File: src/rtl/thermo_spi_pkg.sv
// Shared definitions for the thermocouple SPI read path: controller states,
// default frame timing and the field layout of the 32-bit converter word.
package thermo_spi_pkg;

    // Frame sequencing states of the SPI read master
    typedef enum logic [2:0] {
        IDLE  = 3'd0,
        SETUP = 3'd1,
        SHIFT = 3'd2,
        HOLD  = 3'd3,
        GAP   = 3'd4
    } spi_state_t;

    // Default frame timing, in clk cycles
    localparam int DEF_CLK_DIV  = 2;
    localparam int DEF_CS_SETUP = 2;
    localparam int DEF_CS_HOLD  = 2;
    localparam int DEF_CS_IDLE  = 4;
    localparam int DEF_NBITS    = 32;

    // Field positions inside the converter word, shared with the decoder
    localparam int TC_MSB    = 31;
    localparam int TC_LSB    = 18;
    localparam int FAULT_BIT = 16;
    localparam int JT_MSB    = 15;
    localparam int JT_LSB    = 4;

    // Summary fault bit followed by the three individual fault flags
    function automatic logic [3:0] fault_bits(input logic [31:0] frame);
        return {frame[FAULT_BIT], frame[2:0]};
    endfunction

endpackage

File: src/rtl/spi_sclk_gen.sv
// SPI clock generator: while enabled, toggles sclk every CLK_DIV cycles,
// starting low, and flags the cycle on whose closing edge sclk rises or falls.
module spi_sclk_gen #(
    parameter int CLK_DIV = 2
) (
    input  logic i_clk,
    input  logic i_rst_n,
    input  logic i_en,
    output logic o_sclk,
    output logic o_rise,
    output logic o_fall
);

    localparam int HC_W = (CLK_DIV > 1) ? $clog2(CLK_DIV) : 1;

    logic [HC_W-1:0] r_hc;
    logic            r_sclk;
    logic            w_tick;

    // Last cycle of the current half period
    assign w_tick = (r_hc == HC_W'(CLK_DIV - 1));

    // Strobes mark the edge that will move sclk, so the FSM acts on that same edge
    assign o_rise = i_en & w_tick & ~r_sclk;
    assign o_fall = i_en & w_tick &  r_sclk;
    assign o_sclk = r_sclk;

    // Half-period counter and sclk toggle; parked low whenever not enabled
    always_ff @(posedge i_clk) begin
        if (!i_rst_n || !i_en) begin
            r_hc   <= '0;
            r_sclk <= 1'b0;
        end else if (w_tick) begin
            r_hc   <= '0;
            r_sclk <= ~r_sclk;
        end else begin
            r_hc   <= r_hc + 1'b1;
        end
    end

endmodule

File: src/rtl/max31855_spi_master.sv
// Read-only SPI master for a MAX31855-style converter (mode 0, MSB first).
// On request it runs one frame, captures the word atomically and pulses rx_done.
module max31855_spi_master
    import thermo_spi_pkg::*;
#(
    parameter int CLK_DIV  = DEF_CLK_DIV,
    parameter int CS_SETUP = DEF_CS_SETUP,
    parameter int CS_HOLD  = DEF_CS_HOLD,
    parameter int CS_IDLE  = DEF_CS_IDLE,
    parameter int NBITS    = DEF_NBITS
) (
    input  logic             clk,
    input  logic             rst,
    input  logic             spi_ena,
    output logic             spi_not_busy,
    output logic [NBITS-1:0] spi_rx_data,
    output logic             rx_done,
    output logic             sclk,
    output logic             cs_n,
    input  logic             miso
);

    localparam int CNT_W = 16;
    localparam int BC_W  = (NBITS > 1) ? $clog2(NBITS) : 1;

    spi_state_t       r_state;
    logic [CNT_W-1:0] r_cnt;
    logic [BC_W-1:0]  r_bit_cnt;
    logic [NBITS-1:0] r_shift;
    logic [NBITS-1:0] r_rx_data;
    logic             r_not_busy;
    logic             r_rx_done;
    logic             r_cs_n;

    logic             w_sclk_en;
    logic             w_sclk;
    logic             w_rise;
    logic             w_fall;

    assign w_sclk_en = (r_state == SHIFT);

    spi_sclk_gen #(
        .CLK_DIV (CLK_DIV)
    ) u_sclk_gen (
        .i_clk   (clk),
        .i_rst_n (rst),
        .i_en    (w_sclk_en),
        .o_sclk  (w_sclk),
        .o_rise  (w_rise),
        .o_fall  (w_fall)
    );

    assign spi_not_busy = r_not_busy;
    assign spi_rx_data  = r_rx_data;
    assign rx_done      = r_rx_done;
    assign sclk         = w_sclk;
    assign cs_n         = r_cs_n;

    // Frame sequencer: IDLE -> SETUP -> SHIFT -> HOLD -> GAP -> IDLE, all outputs registered
    always_ff @(posedge clk) begin
        r_rx_done <= 1'b0;
        if (!rst) begin
            r_state    <= IDLE;
            r_cnt      <= '0;
            r_bit_cnt  <= '0;
            r_shift    <= '0;
            r_rx_data  <= '0;
            r_not_busy <= 1'b1;
            r_cs_n     <= 1'b1;
        end else begin
            case (r_state)
                IDLE: begin
                    r_cs_n     <= 1'b1;
                    r_not_busy <= 1'b1;
                    r_cnt      <= '0;
                    r_bit_cnt  <= '0;
                    if (spi_ena) begin
                        r_state    <= SETUP;
                        r_cs_n     <= 1'b0;
                        r_not_busy <= 1'b0;
                    end
                end
                SETUP: begin
                    if (r_cnt == CNT_W'(CS_SETUP - 1)) begin
                        r_cnt   <= '0;
                        r_state <= SHIFT;
                    end else begin
                        r_cnt <= r_cnt + 1'b1;
                    end
                end
                SHIFT: begin
                    // Device data is stable at the rising sclk edge; first bit lands in the MSB
                    if (w_rise) begin
                        r_shift <= {r_shift[NBITS-2:0], miso};
                    end
                    // A bit period ends on the falling edge; the last one leaves sclk low
                    if (w_fall) begin
                        if (r_bit_cnt == BC_W'(NBITS - 1)) begin
                            r_bit_cnt <= '0;
                            r_state   <= HOLD;
                        end else begin
                            r_bit_cnt <= r_bit_cnt + 1'b1;
                        end
                    end
                end
                HOLD: begin
                    if (r_cnt == CNT_W'(CS_HOLD - 1)) begin
                        r_cnt     <= '0;
                        r_cs_n    <= 1'b1;
                        r_rx_data <= r_shift;
                        r_rx_done <= 1'b1;
                        r_state   <= GAP;
                    end else begin
                        r_cnt <= r_cnt + 1'b1;
                    end
                end
                GAP: begin
                    if (r_cnt == CNT_W'(CS_IDLE - 1)) begin
                        r_cnt      <= '0;
                        r_not_busy <= 1'b1;
                        r_state    <= IDLE;
                    end else begin
                        r_cnt <= r_cnt + 1'b1;
                    end
                end
                default: begin
                    r_state    <= IDLE;
                    r_cnt      <= '0;
                    r_bit_cnt  <= '0;
                    r_cs_n     <= 1'b1;
                    r_not_busy <= 1'b1;
                end
            endcase
        end
    end

endmodule

File: config.mk
export PLATFORM = ihp-sg13g2
export DESIGN_NAME = max31855_spi_master
export DESIGN_NICKNAME = d
export VERILOG_FILES = /design/src/rtl/thermo_spi_pkg.sv /design/src/rtl/spi_sclk_gen.sv /design/src/rtl/max31855_spi_master.sv
export SDC_FILE = /design/constraint.sdc
export NUM_CORES = 1
export LEC_CHECK = 0
export BUFFER_PORTS_ARGS = -buffer_cell sg13g2_buf_2
export CAP_MARGIN = 5
export CORE_MARGIN = 24
export CORE_UTILIZATION = 35
export CTS_CLUSTER_SIZE = 4
export DETAILED_ROUTE_END_ITERATION = 8
export GPL_TIMING_DRIVEN = 0
export HOLD_SLACK_MARGIN = 0.08
export SYNTH_ARGS = -nofsm -noshare
export SYNTH_HDL_FRONTEND = slang
export SYNTH_SLANG_ARGS = --single-unit
File: constraint.sdc
create_clock -name clk -period 2.42 [get_ports clk]
set_input_delay 0.121 -clock clk [delete_from_list [all_inputs] [get_ports clk]]
set_output_delay 0.121 -clock clk [all_outputs]
set_load 0.02 [all_outputs]
# [Yosys cells after proc, flatten, opt, wreduce, memory -nomap -nowiden]
# Index checks and enable logic that the tools add are counted.
[op_classes] mux=19 eq_ne=13 n_addsub=3 reduce_logical=16 bitwise=7
[op_table] op="$pmux W16 S3" n=1
[op_table] op="$mux W16" n=2
[op_table] op="$mux W3" n=6
[op_table] op="$add A16 B1 Y16 const B" n=1
[op_table] op="$eq A16 B1 Y1 const B" n=1
[op_table] op="$eq A16 B2 Y1 const B" n=1
[op_table] op="$pmux W3 S5" n=1
[op_table] op="$ne A2 B2 Y1 const B" n=6
[op_table] op="$reduce_and A2 Y1" n=6
[op_table] op="$mux W5" n=2
[op_table] op="$pmux W5 S2" n=1
[op_table] op="$reduce_or A3 Y1" n=3
[op_table] op="$eq A3 B2 Y1 const B" n=2
[op_table] op="$pmux W1 S3" n=2
[op_table] op="$reduce_and A6 Y1" n=1
[op_table] op="$add A5 B1 Y5 const B" n=1
[op_table] op="$eq A5 B5 Y1 const B" n=1
[op_table] op="$mux W1" n=4
[op_table] op="$not A1 Y1" n=4
[op_table] op="$reduce_or A2 Y1" n=2
[op_table] op="$and A1 B1 Y1" n=3
[op_table] op="$eq A3 B1 Y1 const B" n=1
[op_table] op="$eq A3 B3 Y1 const B" n=1
[op_table] op="$logic_not A3 Y1" n=1
[op_table] op="other kinds (3)" n=4
[totals] reg_bits=93 in_bits=4 out_inout_bits=36 elab_cells=68

# [Longest topological paths before layout]
# Gate-level depths: netlist of the first run.
[depth] word_depth=5 depth_mapped=8 depth_no_buf=5

# [By module]
# A second synthesis of the first run with hierarchy kept.
[unflattened] cells_unflattened=505 area_unflattened_um2=8837.8
[by_module_without_submodules] mod="max31855_spi_master" seq_area_each_um2=4458.0 cells_each=495 area_per_inst_um2=8669.1 instances=1
[by_module_without_submodules] mod="spi_sclk_gen" seq_area_each_um2=98.0 cells_each=10 area_per_inst_um2=168.7 instances=1

# [Worst setup path after synthesis of the first run]
# No wires, ideal clock.
[synth_timing] path_kind="register to register" from="reg r_cnt[3]" to="reg r_rx_data[10], in the netlist spi_rx_data[10]" period_less_slack_ns=1.169 path_stages_with_launch=8 n_path_buf=2 required_ns=2.294 setup_time_ns=0.126 slack_ns=1.251 arrival_ns=1.043 cell_sequence="dfrbpq_1 nor4_2 nand4_1 nor3_2 buf_4 buf_2 nand2b_1 a21oi_1"
[synth_between] elab_chain_len=2
[synth_rtl] item="start: declaration" line="max31855_spi_master.sv:27" rtl="logic [CNT_W-1:0] r_cnt;"
[synth_rtl] item="start signal: assignment" line="max31855_spi_master.sv:88" rtl="r_cnt <= r_cnt + 1'b1;"
[synth_rtl] item="start signal: assignment" line="max31855_spi_master.sv:114" rtl="r_cnt <= r_cnt + 1'b1;"
[synth_rtl] item="start signal: assignment" line="max31855_spi_master.sv:123" rtl="r_cnt <= r_cnt + 1'b1;"
[synth_rtl] item="$eq A16 B1 Y1" line="max31855_spi_master.sv:107" rtl="if (r_cnt == CNT_W'(CS_HOLD - 1)) begin"
[synth_rtl] item="$reduce_and A2 Y1 (no line)"
[synth_rtl] item="end signal: assignment" line="max31855_spi_master.sv:110" rtl="r_rx_data <= r_shift;"
[synth_rtl] item="end: declaration" line="max31855_spi_master.sv:30" rtl="logic [NBITS-1:0] r_rx_data;"
# No other way between the ends.
# A chain may end at the register's enable or synchronous reset.

# [Worst setup path after layout of the first run]
[layout_timing] from="reg r_cnt[3]" to="reg r_rx_data[1], in the netlist spi_rx_data[1]"
# The elaborated chain is that of the path after synthesis.

==> results.toml, run 1 <==
[final_layout]
drive_gt1_frac = 0.115
nets = 613
antenna_cells = 0
areaGrowthSynthToFinish_pct = 24.2

[place]
io_buffer_count = 38
dp_hpwl_um = 10900
gp_congestion = 0.503

[synth]
ys_ff_latch = 93
synthCells = 438
ys_types = 31
netlist_area_um2 = 8010
ys_warn_count = 1
synth-main-ff-cell = "dfrbpq_1"
syn_area_per_cell_um2 = 18.3
synth_seq_area_share = 0.569

[setup_path]
cp_slowest_cell = "nand4_1"
worstSetupPathType = "flop to flop"
crit_path_max_incr_delay_ns = 0.26
critical_path.top_delay_family = "simple AND/OR/NAND/NOR gates"
critPathCaptureType = "flop"
path_buf_inv = 4
arrival_ns = 2.03
path_cells = "nor4_2 > nand4_1 > nor3_2 > buf_4 > buf_1 > buf_4 > buf_1 > nand2_1 > a21oi_1"
cp-start-kind = "flop"
crit_required_ns = 2.58
path_max_fanout = 8

[cts]
tritoncts = "built"
h-tree-depth = 4
ctsResizeCount = 0
numCtsBuffers = 17
clkTransAtPathRegs_ns = 0.03
hold_buffers = 0
cts_root_buf = "buf_8"
clk_latency_ns = 0.30
post-cts-setup-buffers = 0
cts_sinks = 93
cts_buffer_depth = 2

[global_routing]
grt_pass1_wl_um = 22400
grt_remaining_overflow = 0
grtUsagemetal4 = 0
grt-busiest-layer = "Metal2"
track_usage = 0.0494
metal3_usage = 0.0815
antenna_found_initial = 0
grt_max_degree = 17
gr-usage-metal2 = 0.120
grt_pass1_vias = 3607

[timing]
setup_viol = 0
min_period_over_period = 0.770
grt_setup_unrepaired = "no"
max_freq_mhz = 536
worst_hold_slack_ns = 0.0967
drv_fanout = 1
tightestPinTransition_ns = 0.337
slew_violations = 0
clock_skew_ns = 0.00699
slew_headroom = 0.866
setup_tns_ns = 0
fin_crit_ns = 1.86
hold_violations = 0

[route]
vias = 3282
routedWlPerCell_um = 22.6
dr.pass1.iters = 4
wl_um = 13800
drt_iter0_markers = 116
drc_errors = 0
vias_per_cell = 5.38
ant_nets = 0

[floorplan]
die_w_um = 199
initial_core_util = 0.359
io_pins = 40
num_rows = 39
die_h_um = 199
core_area_um2 = 22300
tap_cells = 0
die_area_um2 = 39700

[run]
drv_cap = 0

[pwr]
p_leak_nw = 817
powerDensity_nw_per_um2 = 370
finalPower_mw = 3.68
max-vdd-ir-drop_uv = 3420

[worst_hold_path]
min_path_type = "input port to flop"

[outcome]
status = "finished with violations"
violations = "max-fanout violations"
## cells in the final DEF, fill, tap and decap left out, types with 4 or more instances in the layout
| cell type | netlist | routed |
|---|---|---|
| buf_16 | 0 | 16 |
| dfrbpq_1 | 93 | 93 |
| buf_2 | 3 | 41 |
| buf_4 | 7 | 7 |
| nor2b_1 | 5 | 5 |
| xnor2_1 | 9 | 9 |
| a21oi_1 | 46 | 46 |
| buf_1 | 15 | 37 |
| xor2_1 | 5 | 5 |
| inv_1 | 7 | 10 |
| nand3_1 | 9 | 9 |
| nand4_1 | 7 | 7 |
| nand2_1 | 49 | 49 |
| nor2_1 | 30 | 30 |
| and2_1 | 41 | 41 |
| nor4_1 | 4 | 4 |
| o21ai_1 | 15 | 15 |
| nand2b_1 | 36 | 36 |
| mux2_1 | 33 | 33 |
| tiehi | 1 | 93 |
| nor3_1 | 6 | 6 |
## power by group
| group | internal (mW) | total (mW) | switching, mW |
|---|---|---|---|
| Combinational | 0.0459 | 0.138 | 0.0925 |
| Sequential | 2.09 | 2.10 | 0.00827 |
| Clock | 0.992 | 1.44 | 0.451 |
## logic make-up (layout without fill, tap and decap cells)
| logic type | count (synthesis) | in the layout | share of synthesized area |
|---|---|---|---|
| other | 1 | 93 | 0.000906 |
| DFF | 93 | 93 | 0.569 |
| AOI/OAI and AO/OA | 65 | 65 | 0.0754 |
| buffers and inverters | 32 | 112 | 0.0344 |
| and+or+nand+nor | 200 | 200 | 0.220 |
| muxes | 33 | 33 | 0.0747 |
| xor gates and xnor gates | 14 | 14 | 0.0254 |
## state kept, by name, indices dropped and copies added, names as in the netlist
name and count:
r_shift 32, spi_rx_data 32, r_cnt 16, r_bit_cnt 5
r_state 3, cs_n 1, rx_done 1, spi_not_busy 1
u_sclk_gen.o_sclk 1, u_sclk_gen.r_hc 1
## cell type report
cell class | instances | area, µm²
repair buffers | 60 | 504
clock inverters | 3 | 16.3
clock buffers | 17 | 749
inverters | 7 | 38.1
fillers | 1352 | 12300
multi-input cells | 312 | 3170
tie cells | 93 | 675
flip-flops and latches | 93 | 4560
plain buffers | 25 | 238
## path summary, 6_finish.rpt
| check | end | startpoint | depth (start not counted) | slack (ns) |
|---|---|---|---|---|
| worst min-delay path | r_shift[0] | miso | 3 | 0.1 |
| worst min register to register | spi_rx_data[26] | spi_rx_data[26] | 2 | 0.30 |
| worst max register to register | spi_rx_data[1] | r_cnt[3] | 9 | 0.56 |
| worst max-delay path | spi_rx_data[1] | r_cnt[3] | 9 | 0.56 |
## worst reg2reg max path: cells and delay by family (launching register included)
family | cells | stage delay [ns]
AND/OR/NAND/NOR | 4 | 0.76
buffers and inverters | 4 | 0.67
flip-flops | 1 | 0.21
AO/OA/AOI/OAI | 1 | 0.09
## cells in the mapped netlist, types with 6 or more instances
cell	number	area, µm²
a21oi_1	46	417
and2_1	41	372
buf_1	15	109
buf_4	7	102
dfrbpq_1	93	4560
inv_1	7	38.1
mux2_1	33	599
nand2_1	49	356
nand2b_1	36	327
nand3_1	9	81.6
nand4_1	7	76.2
nor2_1	30	218
nor3_1	6	54.4
o21ai_1	15	136
xnor2_1	9	131
## metal layers
metal,up-vias,part of all wire,routed length [µm]
Metal1,1793,-,-
Metal2,1459,0.53,7330
Metal3,30,0.46,6350
Metal4,0,0.0094,130
Metal5,-,0,0
## through the flow
| step | worst slack [ns] | instance area, µm² | utilization | cells |
|---|---|---|---|---|
| after floorplan | 1.25 | 8680 | - | 530 |
| after global placement | 1.00 | 9020 | 0.405 | 568 |
| after detailed placement | 0.555 | 9180 | 0.412 | 590 |
| after CTS | 0.531 | 9950 | 0.446 | 610 |
| after global routing | 0.374 | 9950 | 0.446 | 610 |
| final | 0.556 | 9950 | 0.446 | 610 |
Note: power is estimated with default switching activity, not from simulation.
==> run 2, diff against run 1 <==
Clock period 2.42 ns to 1.5 ns, I/O delays scaled along.
==> run 2 against run 1 <==
Utilization rose by 3.4 points. Cell count grew 4.6%. Largest power group unchanged. Total power increased by 62%. The flow still finishes with violations (max-fanout violations). Sequential power increased by 61%.
==> results.toml, run 2 (synthesis gave the netlist of run 1 again) <==
[cts]
clkTransAtPathRegs_ns = 0.03
h-tree-depth = 4
cts_buffer_depth = 2
numCtsBuffers = 17
cts_root_buf = "buf_8"
tritoncts = "built"
cts_sinks = 93
clk_latency_ns = 0.30

[setup_path]
path_max_fanout = 8
arrival_ns = 1.62
crit_path_max_incr_delay_ns = 0.22
crit_required_ns = 1.67
critical_path.top_delay_family = "buffers and inverters"
worstSetupPathType = "flop to flop"
cp_slowest_cell = "dfrbpq_1"
cp-start-kind = "flop"
critPathCaptureType = "flop"
cp_common_cell = "buf_2"
path_buf_inv = 4
path_cells = "nor2_2 > and2_1 > buf_2 > nand3b_1 > buf_2 > buf_4 > buf_2 > mux2_1 > and2_1"

[route]
wl_um = 14500
routedWlPerCell_um = 22.7
wl_metal2_um = 7860
ant_nets = 0
route.metal3.wl_um = 6490
drc_errors = 0
dr.pass1.iters = 4
vias = 3408
vias_per_cell = 5.34
drt_iter0_markers = 142
routed-wl-metal4_um = 137

[global_routing]
grt_max_degree = 17
antenna_found_initial = 0
grt_remaining_overflow = 0
grt_pass1_wl_um = 22900
track_usage = 0.0503
grt_pass1_vias = 3674

[pwr]
p_leak_nw = 792
powerDensity_nw_per_um2 = 558
max-vdd-ir-drop_uv = 5360

[timing]
max_freq_mhz = 692
drv_fanout = 1
grt_setup_unrepaired = "yes"
setup_viol = 0
tightestPinTransition_ns = 0.288
clock_skew_ns = 0.00742
hold_violations = 0
fin_crit_ns = 1.45
setup_tns_ns = 0
min_period_over_period = 0.964
slew_violations = 0
slew_headroom = 0.885

[outcome]
status = "finished with violations"
violations = "max-fanout violations"

[floorplan]
io_pins = 40
tap_cells = 0
core_area_um2 = 22300
num_rows = 39
die_w_um = 199
initial_core_util = 0.359
die_h_um = 199
die_area_um2 = 39700

[final_layout]
drive_gt1_frac = 0.202
areaGrowthSynthToFinish_pct = 33.6
nets = 641
layout_commonest_cell = "tiehi"
fin_util = 0.480
antenna_cells = 0
layout_common_cells = "tiehi (93), dfrbpq_1 (82), buf_1 (50)"

[worst_hold_path]
min_path_type = "input port to flop"

[run]
drv_cap = 0

[place]
dp_hpwl_um = 10900
gp_congestion = 0.503
io_buffer_count = 38
-- run 2: cell count changes in the layout (fill, tap and decap cells not counted), sizes merged --
cell | previous run | this run
dlygate4sd3 | 0 | 2
buf | 102 | 128
-- run 2: tightest hold or removal path, stage by stage --
cell	delay [ns]
buf_2	0.06
nor2b_1	0.08
and2_1	0.09
o21ai_1	0.08
-- run 2: worst paths after layout --
kind	endpoint	slack [ns]	start	depth (start not counted)
max	r_shift[11]	0.05	r_state[2]	9
max reg2reg	r_shift[11]	0.05	r_state[2]	9
min reg2reg	spi_rx_data[26]	0.30	spi_rx_data[26]	2
min	cs_n	0.15	spi_ena	4
-- run 2: report_power, final --
group          internal, mW  total, mW  switching (mW)
sequential             3.38       3.39          0.0140
combinational        0.0890      0.250           0.161
clock                  1.60       2.33           0.728
-- run 2: area by class of cell --
cell class              count  area [µm²]
fillers                  1281       11600
tie cells                  93         675
multi-input cells         312        3340
flip-flops and latches     93        4580
plain buffers              24         319
repair buffers             89         987
inverters                   7        38.1
clock inverters             3        16.3
clock buffers              17         749
-- run 2: timing repair --
item,4_1_cts,5_1_grt
setup buffers,17,15
endpoints found under the hold margin,3,0
hold buffers,2,0
resized for setup,23,63
endpoints found under the setup margin,57,63
pin swaps,6,24
-- run 2: routing by layer --
layer | vias to the layer above | GRT usage | share of wire
Metal4 | 0 | 0 | 0.0095
Metal3 | 46 | 0.0816 | 0.45
Metal1 | 1854 | - | -
Metal2 | 1508 | 0.124 | 0.54
Metal5 | - | 0 | 0
-- run 2: per-stage QoR --
step	hold slack, ns	setup WS, ns	cell area, µm²	power (mW)	std cells
final	0.149	0.0545	10700	5.97	638
after CTS	0.137	0.00510	10200	5.99	628
after global routing	0.154	-0.00596	10700	6.14	638
after detailed placement	0.294	-0.365	9180	3.64	590
after floorplan	0.267	0.331	8680	3.58	530
after global placement	0.290	0.0847	9020	3.63	568
==> run 3, diff against run 2 <==
Settings changed: ABC_AREA set to 1.
==> run 3 against run 2 <==
The flow still finishes with violations (max-fanout violations). Setup slack worse by 0.051 ns. Clock-buffer cell count stayed put. Global-route usage is 0.27 points lower. First-iteration DRC count is 61% higher. Sequential power is 7.1% higher. Non-clock buffer count is 3 lower. Sequential share of layout area is 3.1 points higher. Routed wire length is 6.1% lower. Utilization is 0.51 points lower. Combinational power is 140% higher. Worst hold slack worse by 0.042 ns. Synthesized area is 5.9% lower. Largest power group unchanged.
==> results.toml, run 3 <==
[outcome]
status = "finished with violations"
violations = "max-fanout violations"

[floorplan]
num_rows = 38
tap_cells = 0
io_pins = 40
die_area_um2 = 37900
die_w_um = 195
core_area_um2 = 21000
initial_core_util = 0.358
die_h_um = 195

[pwr]
powerDensity_nw_per_um2 = 659
max-vdd-ir-drop_uv = 10300
p_leak_nw = 745
finalPower_mw = 6.58

[synth]
synth_top_area_frac = 0.604
synth-main-ff-cell = "dfrbpq_1"
ys_ff_latch = 93
synth_top_cell_by_area = "dfrbpq_1"
synth.most_common_cell = "inv_1"
ys_types = 22
synthCells = 463
synth.top_cells.by_area = "dfrbpq_1 (60%), a21oi_1 (9.9%), o21ai_1 (8.7%)"
ys_warn_count = 1
synth_seq_area_share = 0.604
synthTopCellsByCount = "inv_1 (94), dfrbpq_1 (93), a21oi_1 (82), o21ai_1 (72), nor2_1 (24)"
syn_area_per_cell_um2 = 16.3
netlist_area_um2 = 7540

[route]
dr.pass1.iters = 4
vias = 3457
drt_iter0_markers = 229
routedWlPerCell_um = 20.6
wl_um = 13600
ant_nets = 0
vias_per_cell = 5.24
drc_errors = 0

[place]
io_buffer_count = 38
dp_hpwl_um = 10200
dp.cells = 617
gp_congestion = 0.457

[final_layout]
nets = 663
antenna_cells = 0
layout_commonest_cell = "inv_1"
areaGrowthSynthToFinish_pct = 32.5
multi_input_area_um2 = 2320
nFillCells = 1239
finalNonFillerCells = 660
regArea_um2 = 4580
layout_common_cells = "inv_1 (96), tiehi (93), dfrbpq_1 (82)"
drive_gt1_frac = 0.164

[cts]
tritoncts = "built"
numCtsBuffers = 17
cts_sinks = 93
cts_buffer_depth = 2
cts_root_buf = "buf_8"
clkTransAtPathRegs_ns = 0.03
clk_latency_ns = 0.30
h-tree-depth = 4

[global_routing]
grt_pass1_wl_um = 21200
antenna_found_initial = 0
grt_max_degree = 17
grt_pass1_vias = 3407
track_usage = 0.0476
grt_remaining_overflow = 0

[timing]
grt_setup_unrepaired = "yes"
min_period_over_period = 0.997
clock_skew_ns = 0.0115
slew_violations = 0
fin_crit_ns = 1.50
drv_fanout = 1
tightestPinTransition_ns = 0.269
hold_violations = 0
slew_headroom = 0.893
max_freq_mhz = 668
setup_viol = 0

[setup_path]
critPathCaptureType = "flop"
worstSetupPathType = "flop to flop"
crit_required_ns = 1.68
cp-start-kind = "flop"
path_max_fanout = 8
arrival_ns = 1.68

[run]
drv_cap = 0

[worst_hold_path]
min_path_type = "input port to flop"
[run 3: changes by cell type after synthesis, sizes merged, moves of 9 or more]
cell,previous run,this run
nand2b,36,2
a21oi,46,82
nor3,7,27
inv,7,94
o21ai,15,72
nand2,49,20
and2,41,2
xnor2,9,0
mux2,33,0
[run 3: what timing repair did]
action	CTS	global route
gates resized for setup	21	38
setup buffers	4	19
hold buffers	2	0
pin swaps	4	15
cloned	0	0
endpoints found under the hold margin	2	0
setup endpoints to repair	61	70
[run 3: layer usage]
layer   track usage  wire, µm  vias up
Metal2        0.133      8240     1497
Metal5            0         0        -
Metal3       0.0655      5040       77
Metal4            0       337        0
Metal1            -         -     1883
[run 3: power by group]
| group | switching (mW) | internal (mW) |
|---|---|---|
| registers | 0.0713 | 3.55 |
| clock network | 0.742 | 1.60 |
| logic | 0.392 | 0.218 |
| total | 1.20 | 5.37 |
[run 3: path summary, 6_finish.rpt]
path                   startpoint              end  slack [ns]  cells after the start
setup reg to reg         r_cnt[3]   spi_rx_data[6]       0.004                     11
setup / recovery         r_cnt[3]   spi_rx_data[6]       0.004                     11
hold / removal                rst          rx_done        0.11                      3
hold reg to reg   spi_rx_data[28]  spi_rx_data[28]        0.28                      2
[run 3: worst max-delay path, cell delays in order, from the launching register on]
cell,delay (ns)
dfrbpq_1,0.19
nor4_2,0.15
nand4_1,0.14
buf_2,0.12
nor3_2,0.11
nand3_1,0.15
buf_2,0.13
buf_8,0.09
buf_16,0.08
buf_16,0.07
o21ai_1,0.11
a21oi_1,0.05
[run 3: logic make-up (layout without fill, tap and decap cells)]
logic type	after synthesis	after routing	synth area share
compound gates	154	154	0.185
buf+inv	119	224	0.0948
simple gates	96	96	0.114
flops	93	93	0.604
other cells	1	93	0.000963
[run 3: per-stage QoR]
| stage | hold WS, ns | cell area, µm² | setup TNS [ns] | setup slack [ns] | utilization |
|---|---|---|---|---|---|
| CTS | 0.0971 | 9640 | 0 | 0.00391 | 0.458 |
| finish | 0.107 | 9990 | 0 | 0.00379 | 0.475 |
| detailed placement | 0.279 | 8720 | -9.79 | -0.299 | 0.415 |
| global placement | 0.278 | 8550 | -0.0200 | -0.0200 | 0.407 |
| global route | 0.136 | 9990 | -1.14 | -0.0860 | 0.475 |
| floorplan | 0.216 | 8200 | 0 | 0.280 | - |
[run 3: layout make-up]
cell class	count	area share
clock buffers	17	0.0750
tie cells	93	0.0676
inverters	94	0.0518
plain buffers	23	0.0243
clock inverters	3	0.00163
multi-input cells	250	0.232
flip-flops and latches	93	0.458
repair buffers	87	0.0892
